<file path="src/rtl/branch_ctrl.sv">
// Branch/jump resolution controller for the RV32I execute stage: accepts one op at a time,
// resolves it against registered operands, then drives the fetch redirect and a multi-cycle flush.

module branch_ctrl #(
    parameter int n            = 32,
    parameter int FLUSH_CYCLES = 2
) (
    input  logic         clk,
    input  logic         reset,
    input  logic         br_valid,
    output logic         br_ready,
    input  logic [2:0]   funct3,
    input  logic         is_jal,
    input  logic         is_jalr,
    input  logic [n-1:0] pc,
    input  logic [n-1:0] imm,
    input  logic [n-1:0] rs1_val,
    input  logic [n-1:0] rs2_val,
    output logic         done,
    output logic         taken,
    output logic [n-1:0] link,
    output logic         redirect,
    output logic [n-1:0] redirect_pc,
    output logic         flush,
    output logic         err,
    output logic [n-1:0] branch_count,
    output logic [n-1:0] taken_count
);

    typedef enum logic [1:0] {
        IDLE     = 2'd0,
        RESOLVE  = 2'd1,
        REDIRECT = 2'd2,
        FLUSH    = 2'd3
    } state_t;

    localparam logic [2:0]   FLUSH_LOAD = 3'(FLUSH_CYCLES - 1);
    localparam logic [n-1:0] JALR_MASK  = ~(n'(1'b1));
    localparam logic [n-1:0] LINK_STEP  = n'(3'd4);
    localparam logic [n-1:0] ONE        = n'(1'b1);

    state_t       state_q, state_d;
    logic [n-1:0] pc_q, pc_d;
    logic [n-1:0] imm_q, imm_d;
    logic [n-1:0] rs1_q, rs1_d;
    logic [n-1:0] rs2_q, rs2_d;
    logic [2:0]   funct3_q, funct3_d;
    logic         is_jal_q, is_jal_d;
    logic         is_jalr_q, is_jalr_d;
    logic         done_q, done_d;
    logic         taken_q, taken_d;
    logic         err_q, err_d;
    logic         redirect_q, redirect_d;
    logic         flush_q, flush_d;
    logic [n-1:0] link_q, link_d;
    logic [n-1:0] redirect_pc_q, redirect_pc_d;
    logic [n-1:0] branch_count_q, branch_count_d;
    logic [n-1:0] taken_count_q, taken_count_d;
    logic [2:0]   flush_cnt_q, flush_cnt_d;

    logic         cmp_eq, cmp_lt, cmp_ltu;
    logic         cond_met, funct3_legal, is_jump, would_take;
    logic         res_err, res_taken;
    logic [n-1:0] target;

    // Flag set, target and taken/err decision from the registered op.
    always_comb begin
        cmp_eq       = (rs1_q == rs2_q);
        cmp_lt       = ($signed(rs1_q) < $signed(rs2_q));
        cmp_ltu      = (rs1_q < rs2_q);
        cond_met     = 1'b0;
        funct3_legal = 1'b1;
        case (funct3_q)
            3'b000:  cond_met = cmp_eq;
            3'b001:  cond_met = ~cmp_eq;
            3'b100:  cond_met = cmp_lt;
            3'b101:  cond_met = ~cmp_lt;
            3'b110:  cond_met = cmp_ltu;
            3'b111:  cond_met = ~cmp_ltu;
            default: begin
                cond_met     = 1'b0;
                funct3_legal = 1'b0;
            end
        endcase
        is_jump = is_jal_q | is_jalr_q;
        if (is_jalr_q) begin
            target = (rs1_q + imm_q) & JALR_MASK;
        end else begin
            target = pc_q + imm_q;
        end
        would_take = is_jump | cond_met;
        // JALR only strips bit 0; bit-1 alignment is policed on pc-relative targets.
        res_err   = (~is_jump & ~funct3_legal) | (would_take & ~is_jalr_q & target[1]);
        res_taken = would_take & ~res_err;
    end

    // Next-state, operand capture and registered-output computation.
    always_comb begin
        state_d        = state_q;
        pc_d           = pc_q;
        imm_d          = imm_q;
        rs1_d          = rs1_q;
        rs2_d          = rs2_q;
        funct3_d       = funct3_q;
        is_jal_d       = is_jal_q;
        is_jalr_d      = is_jalr_q;
        done_d         = 1'b0;
        taken_d        = 1'b0;
        err_d          = 1'b0;
        redirect_d     = 1'b0;
        flush_d        = 1'b0;
        link_d         = link_q;
        redirect_pc_d  = redirect_pc_q;
        branch_count_d = branch_count_q;
        taken_count_d  = taken_count_q;
        flush_cnt_d    = flush_cnt_q;
        case (state_q)
            IDLE: begin
                if (br_valid) begin
                    pc_d      = pc;
                    imm_d     = imm;
                    rs1_d     = rs1_val;
                    rs2_d     = rs2_val;
                    funct3_d  = funct3;
                    is_jal_d  = is_jal;
                    is_jalr_d = is_jalr;
                    state_d   = RESOLVE;
                end else begin
                    state_d   = IDLE;
                end
            end
            RESOLVE: begin
                done_d         = 1'b1;
                taken_d        = res_taken;
                err_d          = res_err;
                link_d         = pc_q + LINK_STEP;
                branch_count_d = branch_count_q + ONE;
                if (res_taken) begin
                    redirect_d    = 1'b1;
                    redirect_pc_d = target;
                    taken_count_d = taken_count_q + ONE;
                    flush_d       = 1'b1;
                    state_d       = REDIRECT;
                end else begin
                    state_d       = IDLE;
                end
            end
            REDIRECT: begin
                if (FLUSH_CYCLES > 1) begin
                    flush_d     = 1'b1;
                    flush_cnt_d = FLUSH_LOAD;
                    state_d     = FLUSH;
                end else begin
                    state_d     = IDLE;
                end
            end
            FLUSH: begin
                // Counter holds the flush cycles still owed, including this one.
                if (flush_cnt_q <= 3'd1) begin
                    flush_cnt_d = 3'd0;
                    state_d     = IDLE;
                end else begin
                    flush_cnt_d = flush_cnt_q - 3'd1;
                    flush_d     = 1'b1;
                end
            end
            default: begin
                state_d = IDLE;
            end
        endcase
    end

    // State, operand and output registers with asynchronous abort on reset.
    always_ff @(posedge clk or posedge reset) begin
        if (reset) begin
            state_q        <= IDLE;
            pc_q           <= '0;
            imm_q          <= '0;
            rs1_q          <= '0;
            rs2_q          <= '0;
            funct3_q       <= 3'd0;
            is_jal_q       <= 1'b0;
            is_jalr_q      <= 1'b0;
            done_q         <= 1'b0;
            taken_q        <= 1'b0;
            err_q          <= 1'b0;
            redirect_q     <= 1'b0;
            flush_q        <= 1'b0;
            link_q         <= '0;
            redirect_pc_q  <= '0;
            branch_count_q <= '0;
            taken_count_q  <= '0;
            flush_cnt_q    <= 3'd0;
        end else begin
            state_q        <= state_d;
            pc_q           <= pc_d;
            imm_q          <= imm_d;
            rs1_q          <= rs1_d;
            rs2_q          <= rs2_d;
            funct3_q       <= funct3_d;
            is_jal_q       <= is_jal_d;
            is_jalr_q      <= is_jalr_d;
            done_q         <= done_d;
            taken_q        <= taken_d;
            err_q          <= err_d;
            redirect_q     <= redirect_d;
            flush_q        <= flush_d;
            link_q         <= link_d;
            redirect_pc_q  <= redirect_pc_d;
            branch_count_q <= branch_count_d;
            taken_count_q  <= taken_count_d;
            flush_cnt_q    <= flush_cnt_d;
        end
    end

    assign br_ready     = (state_q == IDLE);
    assign done         = done_q;
    assign taken        = taken_q;
    assign err          = err_q;
    assign link         = link_q;
    assign redirect     = redirect_q;
    assign redirect_pc  = redirect_pc_q;
    assign flush        = flush_q;
    assign branch_count = branch_count_q;
    assign taken_count  = taken_count_q;

endmodule

</file>
<file path="config.mk">
export PLATFORM = ihp-sg13g2
export DESIGN_NAME = branch_ctrl
export DESIGN_NICKNAME = d
export VERILOG_FILES = /design/src/rtl/branch_ctrl.sv
export SDC_FILE = /design/constraint.sdc
export NUM_CORES = 1
export LEC_CHECK = 0
export CAP_MARGIN = 10
export CORE_MARGIN = 20
export CORE_UTILIZATION = 47
export CTS_CLUSTER_SIZE = 8
export DETAILED_ROUTE_END_ITERATION = 10
export DONT_BUFFER_PORTS = 1
export PLACE_DENSITY = 0.64
export SLEW_MARGIN = 5
export SYNTH_ARGS = -nofsm -noshare
export SYNTH_HDL_FRONTEND = slang
export SYNTH_SLANG_ARGS = --single-unit
</file>
<file path="constraint.sdc">
create_clock -name clk -period 13.37 [get_ports clk]
set_input_delay 2.0055 -clock clk [delete_from_list [all_inputs] [get_ports clk]]
set_output_delay 2.0055 -clock clk [all_outputs]
set_load 0.05 [all_outputs]
</file>
== Yosys cells after proc, flatten, opt, wreduce, memory -nomap -nowiden ==
Cells that the tools add are included.
W data, S select, Z words.

* Bits of input ports: 136
* Register bits: 271
* Logic and storage cells: 73

* Add/subtract/negate cells: 6
* Reductions and logical operators: 6
* Mux-type cells: 16
* Bitwise operators: 14
* $lt $le $gt $ge: 3
* Eq/ne operators: 10

{| class="wikitable"
|+ Operators by type and width
! cell !! count
|-
| $add A32 B1 Y32 const B || 2
|-
| $add A32 B32 Y32 || 2
|-
| $lt A32 B32 Y1 || 2
|-
| $add A32 B3 Y32 const B || 1
|-
| $eq A32 B32 Y1 || 1
|-
| $mux W32 || 1
|-
| $eq A3 B3 Y1 const B || 4
|-
| $mux W1 || 8
|-
| $pmux W2 S4 || 1
|-
| $not A1 Y1 || 7
|-
| $pmux W1 S6 || 1
|-
| $pmux W3 S2 || 1
|-
| $reduce_or A6 Y1 || 1
|-
| $and A1 B1 Y1 || 4
|-
| $eq A2 B2 Y1 const B || 2
|-
| $mux W2 || 2
|-
| $reduce_and A2 Y1 || 2
|-
| $eq A3 B1 Y1 const B || 1
|-
| $le A3 B1 Y1 const B || 1
|-
| $logic_not A3 Y1 || 1
|-
| $mux W3 || 1
|-
| $or A1 B1 Y1 || 3
|-
| $pmux W1 S3 || 1
|-
| $sub A3 B1 Y3 const B || 1
|-
| other kinds (4) || 4
|}

== Depth between registers and ports, before layout ==
Gate-level depths: netlist (run 1).

* Depth after elaboration: 11
* Mapped depth: 22

== Worst setup path after synthesis (run 1) ==
Ideal clock, no wire load.

* Path type: input -> register
* From: in br_valid
* To: reg rs1_q[5]
* Arrival time: 2.738 ns
* Setup slack: 10.510 ns
* Library setup time: 0.122 ns
* Stages on the path: 5
* Cell sequence: nand2_1 -> buf_1 -> buf_1 -> buf_1 -> mux2_1

* Cells in the longest elaborated chain, start to end: 1

{| class="wikitable"
|+ Ends and longest elaborated chain
! element !! line !! text
|-
| start, declared || 10 || <nowiki>input logic br_valid,</nowiki>
|-
| $reduce_and A2 Y1 (no line) || -- ||
|-
| end signal, assigned || 198 || <nowiki>rs1_q <= rs1_d;</nowiki>
|-
| end, declared || 45 || <nowiki>logic [n-1:0] rs1_q, rs1_d;</nowiki>
|}

Every way passes these cells.
A chain may end at the register's enable or synchronous reset.

== Worst setup path in the final report (run 1) ==
* From: reg rs1_q[24]
* To: reg redirect_pc_q[14] (netlist: redirect_pc[14])

* Cells in the longest elaborated chain, start to end: 10

{| class="wikitable"
|+ Ends and longest elaborated chain
! element !! line !! text
|-
| $lt A32 B32 Y1, or another cell as far along || 70 || <nowiki>cmp_ltu = (rs1_q < rs2_q);</nowiki>
|-
| $not A1 Y1, on equally long branches || 79, 75, 77 ||
|-
| $pmux W1 S6 * || 73 || <nowiki>case (funct3_q)</nowiki>
|-
| $or A1 B1 Y1 * || 91 || <nowiki>would_take = is_jump | cond_met;</nowiki>
|-
| $and A1 B1 Y1 (2 in series) || 93 || <nowiki>res_err = (~is_jump & ~funct3_legal) | (would_take & ~is_jalr_q & target[1]);</nowiki>
|-
| $or A1 B1 Y1 || 93 ||
|-
| $not A1 Y1 || 94 || <nowiki>res_taken = would_take & ~res_err;</nowiki>
|-
| $and A1 B1 Y1 * || 94 ||
|-
| $reduce_and A2 Y1 (no line) * || -- ||
|-
| end signal, assigned || 209 || <nowiki>redirect_pc_q <= redirect_pc_d;</nowiki>
|-
| end, declared || 56 || <nowiki>logic [n-1:0] redirect_pc_q, redirect_pc_d;</nowiki>
|}

Every way passes the cells marked *; elsewhere a longest branch is shown, timed or not.

==> flow_metrics.env, run 1 <==
export IMPL_status="complete, no violations"
export IMPL_std_cell_rows=64
export IMPL_end_kind="flop"
export IMPL_leakagePower_uw=2.030
export IMPL_synth_area_leader_cell="dfrbpq_1"
export IMPL_gp_congestion=0.5447
export IMPL_port_buffers=0
export IMPL_h_tree_depth=3
export IMPL_nFillCells=3352
export IMPL_grt_pass1_wl_um=89240
export IMPL_grt_overflow_total=0
export IMPL_dp_hpwl_um=48380
export IMPL_die_area_mm2=0.08305
export IMPL_r2r_slack_ns=9.85
export IMPL_clk_pin_slew_ns=0.03
export IMPL_crit_path_start_kind="flop"
export IMPL_yosysUniqueCellTypes=34
export IMPL_r2r_cells=18
export IMPL_vias=11944
export IMPL_root_buffer="buf_8"
export IMPL_die_y_um=288.2
export IMPL_clock_power_share_pct=17.3
export IMPL_synth_compound_area_share_pct=10.27
export IMPL_worstPathMaxFanout=8
export IMPL_synth_xor_area_share_pct=9.025
export IMPL_vias_per_cell=6.767
export IMPL_drc=0
export IMPL_grtUsageTotal_pct=9.234
export IMPL_hold_depth=2
export IMPL_grt_pass1_vias=11915
export IMPL_yosys_most_used_dff="dfrbpq_1"
export IMPL_syn_to_final_growth_pct=4.719
export IMPL_min_period_ns=3.517
export IMPL_min_from="flush_cnt_q[2]"
export IMPL_clock_sinks=270
export IMPL_worstReg2RegStart="rs1_q[24]"
export IMPL_antenna_found_initial=0
export IMPL_wire_per_inst_um=34.06
export IMPL_required_ns=13.56
export IMPL_setup_tns_final_ns=0
export IMPL_relSlewSlack_pct=78.68
export IMPL_seq_area_frac_synth_pct=45.69
export IMPL_drv_fanout=0
export IMPL_synth_area_leaders="dfrbpq_1 (46%), mux2_1 (9.7%), xnor2_1 (6.1%)"
export IMPL_ys_ff_latch=270
export IMPL_ys_warn_count=1
export IMPL_synth_comb_area_leader="simple AND/OR/NAND/NOR gates"
export IMPL_internal_power_uw=2715
export IMPL_power_switching_uw=1521
export IMPL_p_comb_share_pct=35.7
export IMPL_syn_num_nets=1920
export IMPL_muxShareOfSynthArea_pct=9.652
export IMPL_grt_max_degree=9
export IMPL_yosys_area_share_simple_pct=17.96
export IMPL_fmax_mhz=284.3
export IMPL_min_period_over_period_pct=26.30
export IMPL_setup_viol_count_final=0
export IMPL_drv_slew=0
export IMPL_r2r_end="redirect_pc[14]"
export IMPL_worstMarginPinSlew_ns=0.5345
export IMPL_die_w_um=288.2
export IMPL_drtPass1Iterations=4
export IMPL_worst_setup_path_type="reg2reg"
export IMPL_yosysMostFrequentCell="dfrbpq_1"
export IMPL_switching_share_pct=35.89
export IMPL_rsz0062_at_grt="false"
export IMPL_cap_violations=0
export IMPL_place_ws_ns=9.563
export IMPL_cts_resized_gates=0
export IMPL_ys_top_cells_by_count="dfrbpq_1 (270), buf_1 (174), nand2_1 (162), mux2_1 (154), o21ai_1 (149)"
export IMPL_fin_ws_ns=9.853
export IMPL_antenna_left=0
export IMPL_io_pins=270
export IMPL_drive_gt1_share_pct=3.456
export IMPL_irDropWorstVdd_mv=1.767
export IMPL_cp_arrival_ns=3.70
export IMPL_clk_latency_ns=0.31
export IMPL_postRouteWirelength_um=60120
export IMPL_cts_tree="built"
export IMPL_synth_top_cell_area_share_pct=45.69
export IMPL_cts_hold_buffers_added=0
export IMPL_synth_cells=1784
export IMPL_clockBufferDepth=3
export IMPL_syn_area_per_cell_um2=16.23
export IMPL_netlist_area_mm2=0.02895
export IMPL_nets=1896
export IMPL_hp_class="reg2reg"
export IMPL_antenna_cells=0
export IMPL_cts_buffers=43
export IMPL_hold_viol_final=0
export IMPL_start_util_pct=48.32
export IMPL_first_iter_violations=589
export IMPL_postCtsSetupBuffers=0
export IMPL_min_delay_worst_endpoint="flush_cnt_q[2]"
export IMPL_p_per_area_mw_per_mm2=139.8
export IMPL_clock_skew_ns=0.01316
export IMPL_core_area_mm2=0.05992
export IMPL_taps=0
export IMPL_seqPwrFrac_pct=47.1
-- registers in the layout, indices dropped and copies added (netlist names), 32 cells and up --
name and flops:
imm_q 32, taken_count 32, branch_count 32, link 32
rs1_q 32, pc_q 32, rs2_q 32, redirect_pc 32
-- logic make-up after synthesis --
logic type | after synthesis
AOI/OAI and AO/OA | 302
xor gates and xnor gates | 180
buffers and inverters | 290
DFF | 270
muxes | 154
and+or+nand+nor | 588
-- worst max-delay path by stage --
stage / startpoint / end / slack (ns) / depth (start not counted)
finish: rs1_q[24] / redirect_pc[14] / 9.85 / 18
global route: rs1_q[21] / redirect_pc[12] / 9.38 / 19
CTS: rs1_q[28] / redirect_pc[14] / 9.79 / 18
detailed placement: reset / link[13] / 9.56 / 8
global placement: reset / link[11] / 9.65 / 8
floorplan: reset / branch_count[0] / 6.60 / 1
-- layout by cell type, fill, tap and decap left out, drive strengths merged, types with 24 or more instances in the layout --
master / synthesis / routed
dfrbpq: 270 / 270
nand2b: 25 / 25
nor3: 46 / 46
buf: 205 / 185
xor2: 58 / 58
and2: 29 / 29
xnor2: 122 / 122
a21oi: 90 / 90
inv: 85 / 86
nand3: 66 / 66
mux2: 154 / 154
nand4: 35 / 35
nor2: 113 / 113
nand2: 164 / 164
o21ai: 149 / 149
nor2b: 24 / 24
-- area by class of cell --
class | count | area, um^2 | area share [%]
timing repair buffer | 136 | 987.0 | 3.256
clock inverter | 1 | 7.258 | 0.02394
sequential | 270 | 13230 | 43.63
inverter | 85 | 489.9 | 1.616
multi-input combinational | 1224 | 13580 | 44.79
clock buffer | 49 | 2027 | 6.685
-- worst max-delay path: stages (launching register included) --
cell and delay, ns:
dfrbpq_1 0.26, inv_1 0.08, a221oi_1 0.19, nand3_1 0.19
or3_1 0.23, nand3b_1 0.19, nor4_1 0.36, xnor2_1 0.14
o21ai_1 0.10, nand2_1 0.12, nor2_1 0.12, nand3_1 0.12
inv_2 0.09, buf_1 0.21, buf_1 0.19, buf_1 0.17
buf_1 0.23, buf_1 0.21, mux2_1 0.19
-- power by group through the flow --
stage	Sequential (uW)	Combinational (uW)	Clock, uW
finish	1990	1510	733
global route	2040	1680	768
CTS	2010	1510	738
detailed placement	2010	1500	0
global placement	2010	1470	0
floorplan	1810	1390	0
-- routing by layer --
metal,global-route usage [%],up-vias,wire (um)
Metal5,0,-,0
Metal4,0.1641,0,1448
Metal3,15.01,223,27290
Metal2,22.53,5564,31380
Metal1,-,6157,-
-- per-stage QoR --
| step | total power [uW] | hold slack (ns) | cell area (um^2) | cells | utilization, % |
|---|---|---|---|---|---|
| global placement | 3480 | 0.2710 | 28280 | 1715 | 47.20 |
| finish | 4239 | 0.2915 | 30320 | 1765 | 50.60 |
| detailed placement | 3510 | 0.2853 | 28280 | 1715 | 47.20 |
| CTS | 4251 | 0.2942 | 30320 | 1765 | 50.60 |
| global route | 4492 | 0.3061 | 30320 | 1765 | 50.60 |
| floorplan | 3205 | 0.2583 | 28950 | 1784 | - |
Power figures use the tool's default switching activity.
==> run 2, diff against run 1 <==
--- a/config.mk
+++ b/config.mk
@@ -5,6 +5,7 @@
 export SDC_FILE = /design/constraint.sdc
 export NUM_CORES = 1
 export LEC_CHECK = 0
+export ABC_AREA = 1
 export CAP_MARGIN = 10
 export CORE_MARGIN = 20
 export CORE_UTILIZATION = 47
==> constraint.sdc (replaced) <==
create_clock -name clk -period 3.48 [get_ports clk]
set_input_delay 0.522 -clock clk [delete_from_list [all_inputs] [get_ports clk]]
set_output_delay 0.522 -clock clk [all_outputs]
set_load 0.05 [all_outputs]
==> flow_metrics.env, run 2 <==
export IMPL_grtUsageTotal_pct=9.338
export IMPL_cp_top_family="simple AND/OR/NAND/NOR gates"
export IMPL_antenna_cells=0
export IMPL_crit_buf_inv=1
export IMPL_antenna_found_initial=0
export IMPL_clock_sinks=270
export IMPL_ys_ff_latch=270
export IMPL_syn_num_nets=2076
export IMPL_final_cells=2105
export IMPL_antenna_left=0
export IMPL_clk_pin_slew_ns=0.03
export IMPL_min_period_ns=3.405
export IMPL_final_cell_mix="nand2_1 (295), dfrbpq_1 (265), inv_1 (246)"
export IMPL_critPathMaxStageDelay_ns=0.19
export IMPL_place_ws_ns=0.01513
export IMPL_die_w_um=283.9
export IMPL_min_period_over_period_pct=97.85
export IMPL_fin_ws_ns=0.07470
export IMPL_grt_pass1_vias=12494
export IMPL_clockBufferDepth=3
export IMPL_grt_overflow_total=0
export IMPL_drtPass1Iterations=4
export IMPL_synth_top_cell_area_share_pct=47.31
export IMPL_synth_area_leaders="dfrbpq_1 (47%), nand2_1 (7.8%), a21oi_1 (6.7%)"
export IMPL_power_total_uw=14970
export IMPL_vias=12266
export IMPL_status="complete, no violations"
export IMPL_route_layer_metal2_wl_um=30630
export IMPL_synth_area_leader_cell="dfrbpq_1"
export IMPL_io_pins=270
export IMPL_yosys_most_used_dff="dfrbpq_1"
export IMPL_worst_setup_path_type="reg2reg"
export IMPL_rsz0062_at_grt="true"
export IMPL_syn_to_final_growth_pct=9.519
export IMPL_start_util_pct=48.25
export IMPL_drc=0
export IMPL_port_buffers=0
export IMPL_drv_slew=0
export IMPL_regArea_mm2=0.01324
export IMPL_end_kind="flop"
export IMPL_ys_warn_count=1
export IMPL_setup_tns_final_ns=0
export IMPL_metal4_length_um=1447
export IMPL_cts_buffers=43
export IMPL_grt_max_degree=9
export IMPL_worstPathMaxFanout=3
export IMPL_vias_per_cell=5.827
export IMPL_clk_latency_ns=0.31
export IMPL_netlist_area_mm2=0.02796
export IMPL_leakagePower_uw=1.871
export IMPL_crit_slowest_cell="dfrbpq_2"
export IMPL_drive_gt1_share_pct=13.97
export IMPL_core_area_mm2=0.05795
export IMPL_cts_tree="built"
export IMPL_clock_skew_ns=0.01264
export IMPL_hp_class="reg2reg"
export IMPL_nFillCells=3328
export IMPL_fmax_mhz=293.7
export IMPL_root_buffer="buf_8"
export IMPL_gp_congestion=0.5389
export IMPL_nets=2236
export IMPL_taps=0
export IMPL_irDropWorstVdd_mv=16.86
export IMPL_dp_cells=2006
export IMPL_yosysUniqueCellTypes=36
export IMPL_h_tree_depth=3
export IMPL_post_route_util_pct=52.84
export IMPL_first_iter_violations=585
export IMPL_wl_metal3_um=26500
export IMPL_multiInputGateArea_mm2=0.01190
export IMPL_final_common_cell="nand2_1"
export IMPL_setup_viol_count_final=0
export IMPL_crit_path_start_kind="flop"
export IMPL_hold_viol_final=0
export IMPL_cp_arrival_ns=3.59
export IMPL_synth_cells=1940
export IMPL_dp_hpwl_um=47760
export IMPL_relSlewSlack_pct=79.89
export IMPL_dr_max_layer_used="Metal4"
export IMPL_postRouteWirelength_um=58580
export IMPL_p_per_area_mw_per_mm2=489.0
export IMPL_yosysMostFrequentCell="nand2_1"
export IMPL_path_common_cell="nand2_2"
export IMPL_grt_pass1_wl_um=87700
export IMPL_cap_violations=0
export IMPL_seq_area_frac_synth_pct=47.31
export IMPL_die_area_mm2=0.08060
export IMPL_worstMarginPinSlew_ns=0.5042
export IMPL_syn_area_per_cell_um2=14.41
export IMPL_std_cell_rows=63
export IMPL_cts_hold_buffers_added=0
export IMPL_wire_per_inst_um=27.83
export IMPL_die_y_um=283.9
export IMPL_required_ns=3.67
export IMPL_drv_fanout=0
export IMPL_ys_top_cells_by_count="nand2_1 (299), dfrbpq_1 (270), inv_1 (247), nor2_1 (243), a21oi_1 (208)"
## run 2: changes by cell type after synthesis, sizes merged, moves of 18 or more
| cell | before | now |
|---|---|---|
| buf | 205 | 76 |
| a221oi | 23 | 1 |
| and2 | 29 | 10 |
| xor2 | 58 | 11 |
| a21oi | 90 | 213 |
| mux2 | 154 | 35 |
| nand4 | 35 | 10 |
| inv | 85 | 327 |
| nand3 | 66 | 84 |
| nand2 | 164 | 381 |
| nor2 | 113 | 273 |
| o21ai | 149 | 46 |
| xnor2 | 122 | 81 |
| nor3 | 46 | 22 |
## run 2: kinds of logic (layout without fill, tap and decap cells)
kind of cell	Yosys count	after routing	synth area share, %
xor gates and xnor gates	92	92	4.776
buffers and inverters	403	568	10.38
and+or+nand+nor	843	843	25.20
muxes	35	35	2.284
DFF	270	270	47.31
AOI/OAI and AO/OA	297	297	10.05
## run 2: report_power, final
group	internal (uW)	total (uW)	switching [uW]
clock network	1850	2810	952
logic	1990	5160	3170
registers	5790	7010	1220
## run 2: per-layer routing
layer   vias up  track usage, %
Metal5        -               0
Metal4        0          0.4218
Metal3      164           15.32
Metal2     5497           22.36
Metal1     6605               -
## run 2: path summary, 6_finish.rpt
path                                start          endpoint  slack [ns]  cells past startpoint
min reg2reg                flush_cnt_q[2]    flush_cnt_q[2]        0.27                      2
max in group asynchronous           reset         imm_q[23]        2.02                      5
max                              imm_q[0]   redirect_pc[31]        0.07                     38
min in group asynchronous           reset  branch_count[27]        0.42                      1
min                        flush_cnt_q[2]    flush_cnt_q[2]        0.27                      2
max reg2reg                      imm_q[0]   redirect_pc[31]        0.07                     38
## run 2: area by class of cell
| cell class | count | share of cell area (%) |
|---|---|---|
| clock inverter | 1 | 0.02370 |
| inverter | 327 | 6.583 |
| timing repair buffer | 191 | 4.710 |
| clock buffer | 49 | 6.618 |
| sequential | 270 | 43.22 |
| multi-input combinational | 1267 | 38.84 |
## run 2: worst reg2reg max path, delay by kind of cell, from the launching register on
kind                   cells  stage delay, ns
flip-flops                 1            0.19
AND/OR/NAND/NOR           36            3.01
AO/OA/AOI/OAI              1            0.07
buffers and inverters      1            0.04
## run 2: stage by stage
stage	hold slack [ns]	area [um^2]
after floorplan	0.2457	27960
after global placement	0.2557	28130
after detailed placement	0.2586	28130
after CTS	0.2672	30170
after global routing	0.2870	30620
final	0.2661	30620
## run 2: what timing repair did
action                                  4_1_cts  5_1_grt
setup buffers                                 1       48
cloned                                        0        0
endpoints found under the setup margin        1       29
gates resized for setup                       0       24
pin swaps                                     0        8
==> run 3, diff against run 2 <==
--- a/config.mk
+++ b/config.mk
@@ -8,11 +8,11 @@
 export ABC_AREA = 1
 export CAP_MARGIN = 10
 export CORE_MARGIN = 20
-export CORE_UTILIZATION = 47
+export CORE_UTILIZATION = 53
 export CTS_CLUSTER_SIZE = 8
 export DETAILED_ROUTE_END_ITERATION = 10
 export DONT_BUFFER_PORTS = 1
-export PLACE_DENSITY = 0.64
+export PLACE_DENSITY = 0.71
 export SLEW_MARGIN = 5
 export SYNTH_ARGS = -nofsm -noshare
 export SYNTH_HDL_FRONTEND = slang
==> flow_metrics.env, run 3 (synthesized netlist as in run 2, its figures left out) <==
export IMPL_status="complete, no violations"
export IMPL_wire_per_inst_um=27.01
export IMPL_drv_fanout=0
export IMPL_setup_tns_final_ns=0
export IMPL_first_iter_violations=647
export IMPL_min_period_over_period_pct=96.65
export IMPL_h_tree_depth=3
export IMPL_clock_sinks=270
export IMPL_die_area_mm2=0.07273
export IMPL_antenna_cells=0
export IMPL_crit_slowest_cell="dfrbpq_2"
export IMPL_port_buffers=0
export IMPL_irDropWorstVdd_mv=9.498
export IMPL_io_pins=270
export IMPL_path_common_cell="buf_1"
export IMPL_dpl_cell_area_mm2=0.02809
export IMPL_critPathMaxStageDelay_ns=0.21
export IMPL_route_layer_metal2_wl_um=30360
export IMPL_internal_power_uw=9662
export IMPL_nets=2281
export IMPL_p_per_area_mw_per_mm2=486.5
export IMPL_drtPass1Iterations=4
export IMPL_worstPathMaxFanout=5
export IMPL_post_route_util_pct=59.47
export IMPL_dp_hpwl_um=46180
export IMPL_start_util_pct=53.73
export IMPL_wl_metal3_um=25640
export IMPL_relSlewSlack_pct=77.06
export IMPL_switching_share_pct=35.81
export IMPL_cts_tree="built"
export IMPL_clock_power_share_pct=18.6
export IMPL_taps=0
export IMPL_end_kind="flop"
export IMPL_drive_gt1_share_pct=13.72
export IMPL_clock_skew_ns=0.009185
export IMPL_grt_pass1_vias=12418
export IMPL_final_common_cell="nand2_1"
export IMPL_worstMarginPinSlew_ns=0.5751
export IMPL_cp_arrival_ns=3.53
export IMPL_die_y_um=269.7
export IMPL_place_ws_ns=0.01108
export IMPL_min_period_ns=3.363
export IMPL_leakagePower_uw=1.507
export IMPL_grt_max_degree=9
export IMPL_cts_buffers=43
export IMPL_seqPwrFrac_pct=46.6
export IMPL_clk_latency_ns=0.31
export IMPL_gp_congestion=0.5406
export IMPL_worst_setup_path_type="reg2reg"
export IMPL_cts_hold_buffers_added=0
export IMPL_fmax_mhz=297.3
export IMPL_postRouteWirelength_um=58080
export IMPL_clk_pin_slew_ns=0.03
export IMPL_p_comb_share_pct=34.8
export IMPL_grt_pass1_wl_um=85100
export IMPL_drc=0
export IMPL_grtUsageTotal_pct=9.967
export IMPL_cap_violations=0
export IMPL_rsz0062_at_grt="true"
export IMPL_core_area_mm2=0.05204
export IMPL_required_ns=3.65
export IMPL_fin_ws_ns=0.1165
export IMPL_antenna_found_initial=0
export IMPL_hp_class="reg2reg"
export IMPL_setup_viol_count_final=0
export IMPL_vias_per_cell=5.891
export IMPL_dp_cells=2003
export IMPL_syn_to_final_growth_pct=10.67
export IMPL_power_switching_uw=5391
export IMPL_final_cells=2150
export IMPL_crit_path_start_kind="flop"
export IMPL_drv_slew=0
export IMPL_grt_overflow_total=0
export IMPL_antenna_left=0
export IMPL_clockBufferDepth=3
export IMPL_std_cell_rows=60
export IMPL_postLayoutCellArea_mm2=0.03094
export IMPL_hold_viol_final=0
export IMPL_die_w_um=269.7
export IMPL_vias=12666
export IMPL_final_cell_mix="nand2_1 (295), dfrbpq_1 (262), inv_1 (244)"
export IMPL_metal4_length_um=2075
export IMPL_root_buffer="buf_8"
-- run 3: critical path, delay by kind of cell, from the launching register on --
| kind | cells | cell delay [ns] |
|---|---|---|
| AND/OR/NAND/NOR | 20 | 1.72 |
| buffers and inverters | 17 | 1.15 |
| flip-flops | 1 | 0.21 |
| AO/OA/AOI/OAI | 2 | 0.13 |
-- run 3: final cells by class --
type | count | area, um^2
fillers | 2757 | 21090
flip-flops and latches | 270 | 13240
multi-input cells | 1267 | 11890
clock buffers | 49 | 2027
inverters | 327 | 2019
repair buffers | 236 | 1756
clock inverters | 1 | 7.258
-- run 3: what timing repair did --
| item | 4_1_cts | 5_1_grt |
|---|---|---|
| pin swaps | 0 | 21 |
| resized for setup | 1 | 29 |
| endpoints found under the setup margin | 1 | 11 |
| setup buffers | 0 | 97 |
-- run 3: path summary, 6_finish.rpt --
kind	startpoint	endpoint	slack (ns)	cells past startpoint
setup / recovery	imm_q[3]	redirect_pc[19]	0.12	39
hold / removal	flush_cnt_q[2]	flush_cnt_q[2]	0.27	2
setup reg to reg	imm_q[3]	redirect_pc[19]	0.12	39
hold reg to reg	flush_cnt_q[2]	flush_cnt_q[2]	0.27	2
max in group asynchronous	reset	rs2_q[10]	2.00	5
min in group asynchronous	reset	imm_q[26]	0.47	1
-- run 3: power by group through the flow --
stage                     combinational (uW)  clock (uW)  sequential [uW]
final                                   5230        2800             7020
after floorplan                         3990           0             6870
after detailed placement                4880           0             7050
after global placement                  4760           0             7040
after CTS                               4910        2820             7030
after global routing                    5840        2930             7130
-- run 3: per-stage QoR --
step / hold WS [ns] / total power [uW]
after global routing: 0.2842 / 15900
final: 0.2702 / 15050
after detailed placement: 0.2687 / 11940
after floorplan: 0.2457 / 10860
after global placement: 0.2564 / 11790
after CTS: 0.2764 / 14760
-- run 3: per-layer routing --
metal	vias to the layer above	global-route usage, %	share of wire, %
Metal5	-	0	0
Metal4	0	0.1959	3.6
Metal3	280	16.32	44
Metal2	5680	24.17	52
Metal1	6706	-	-
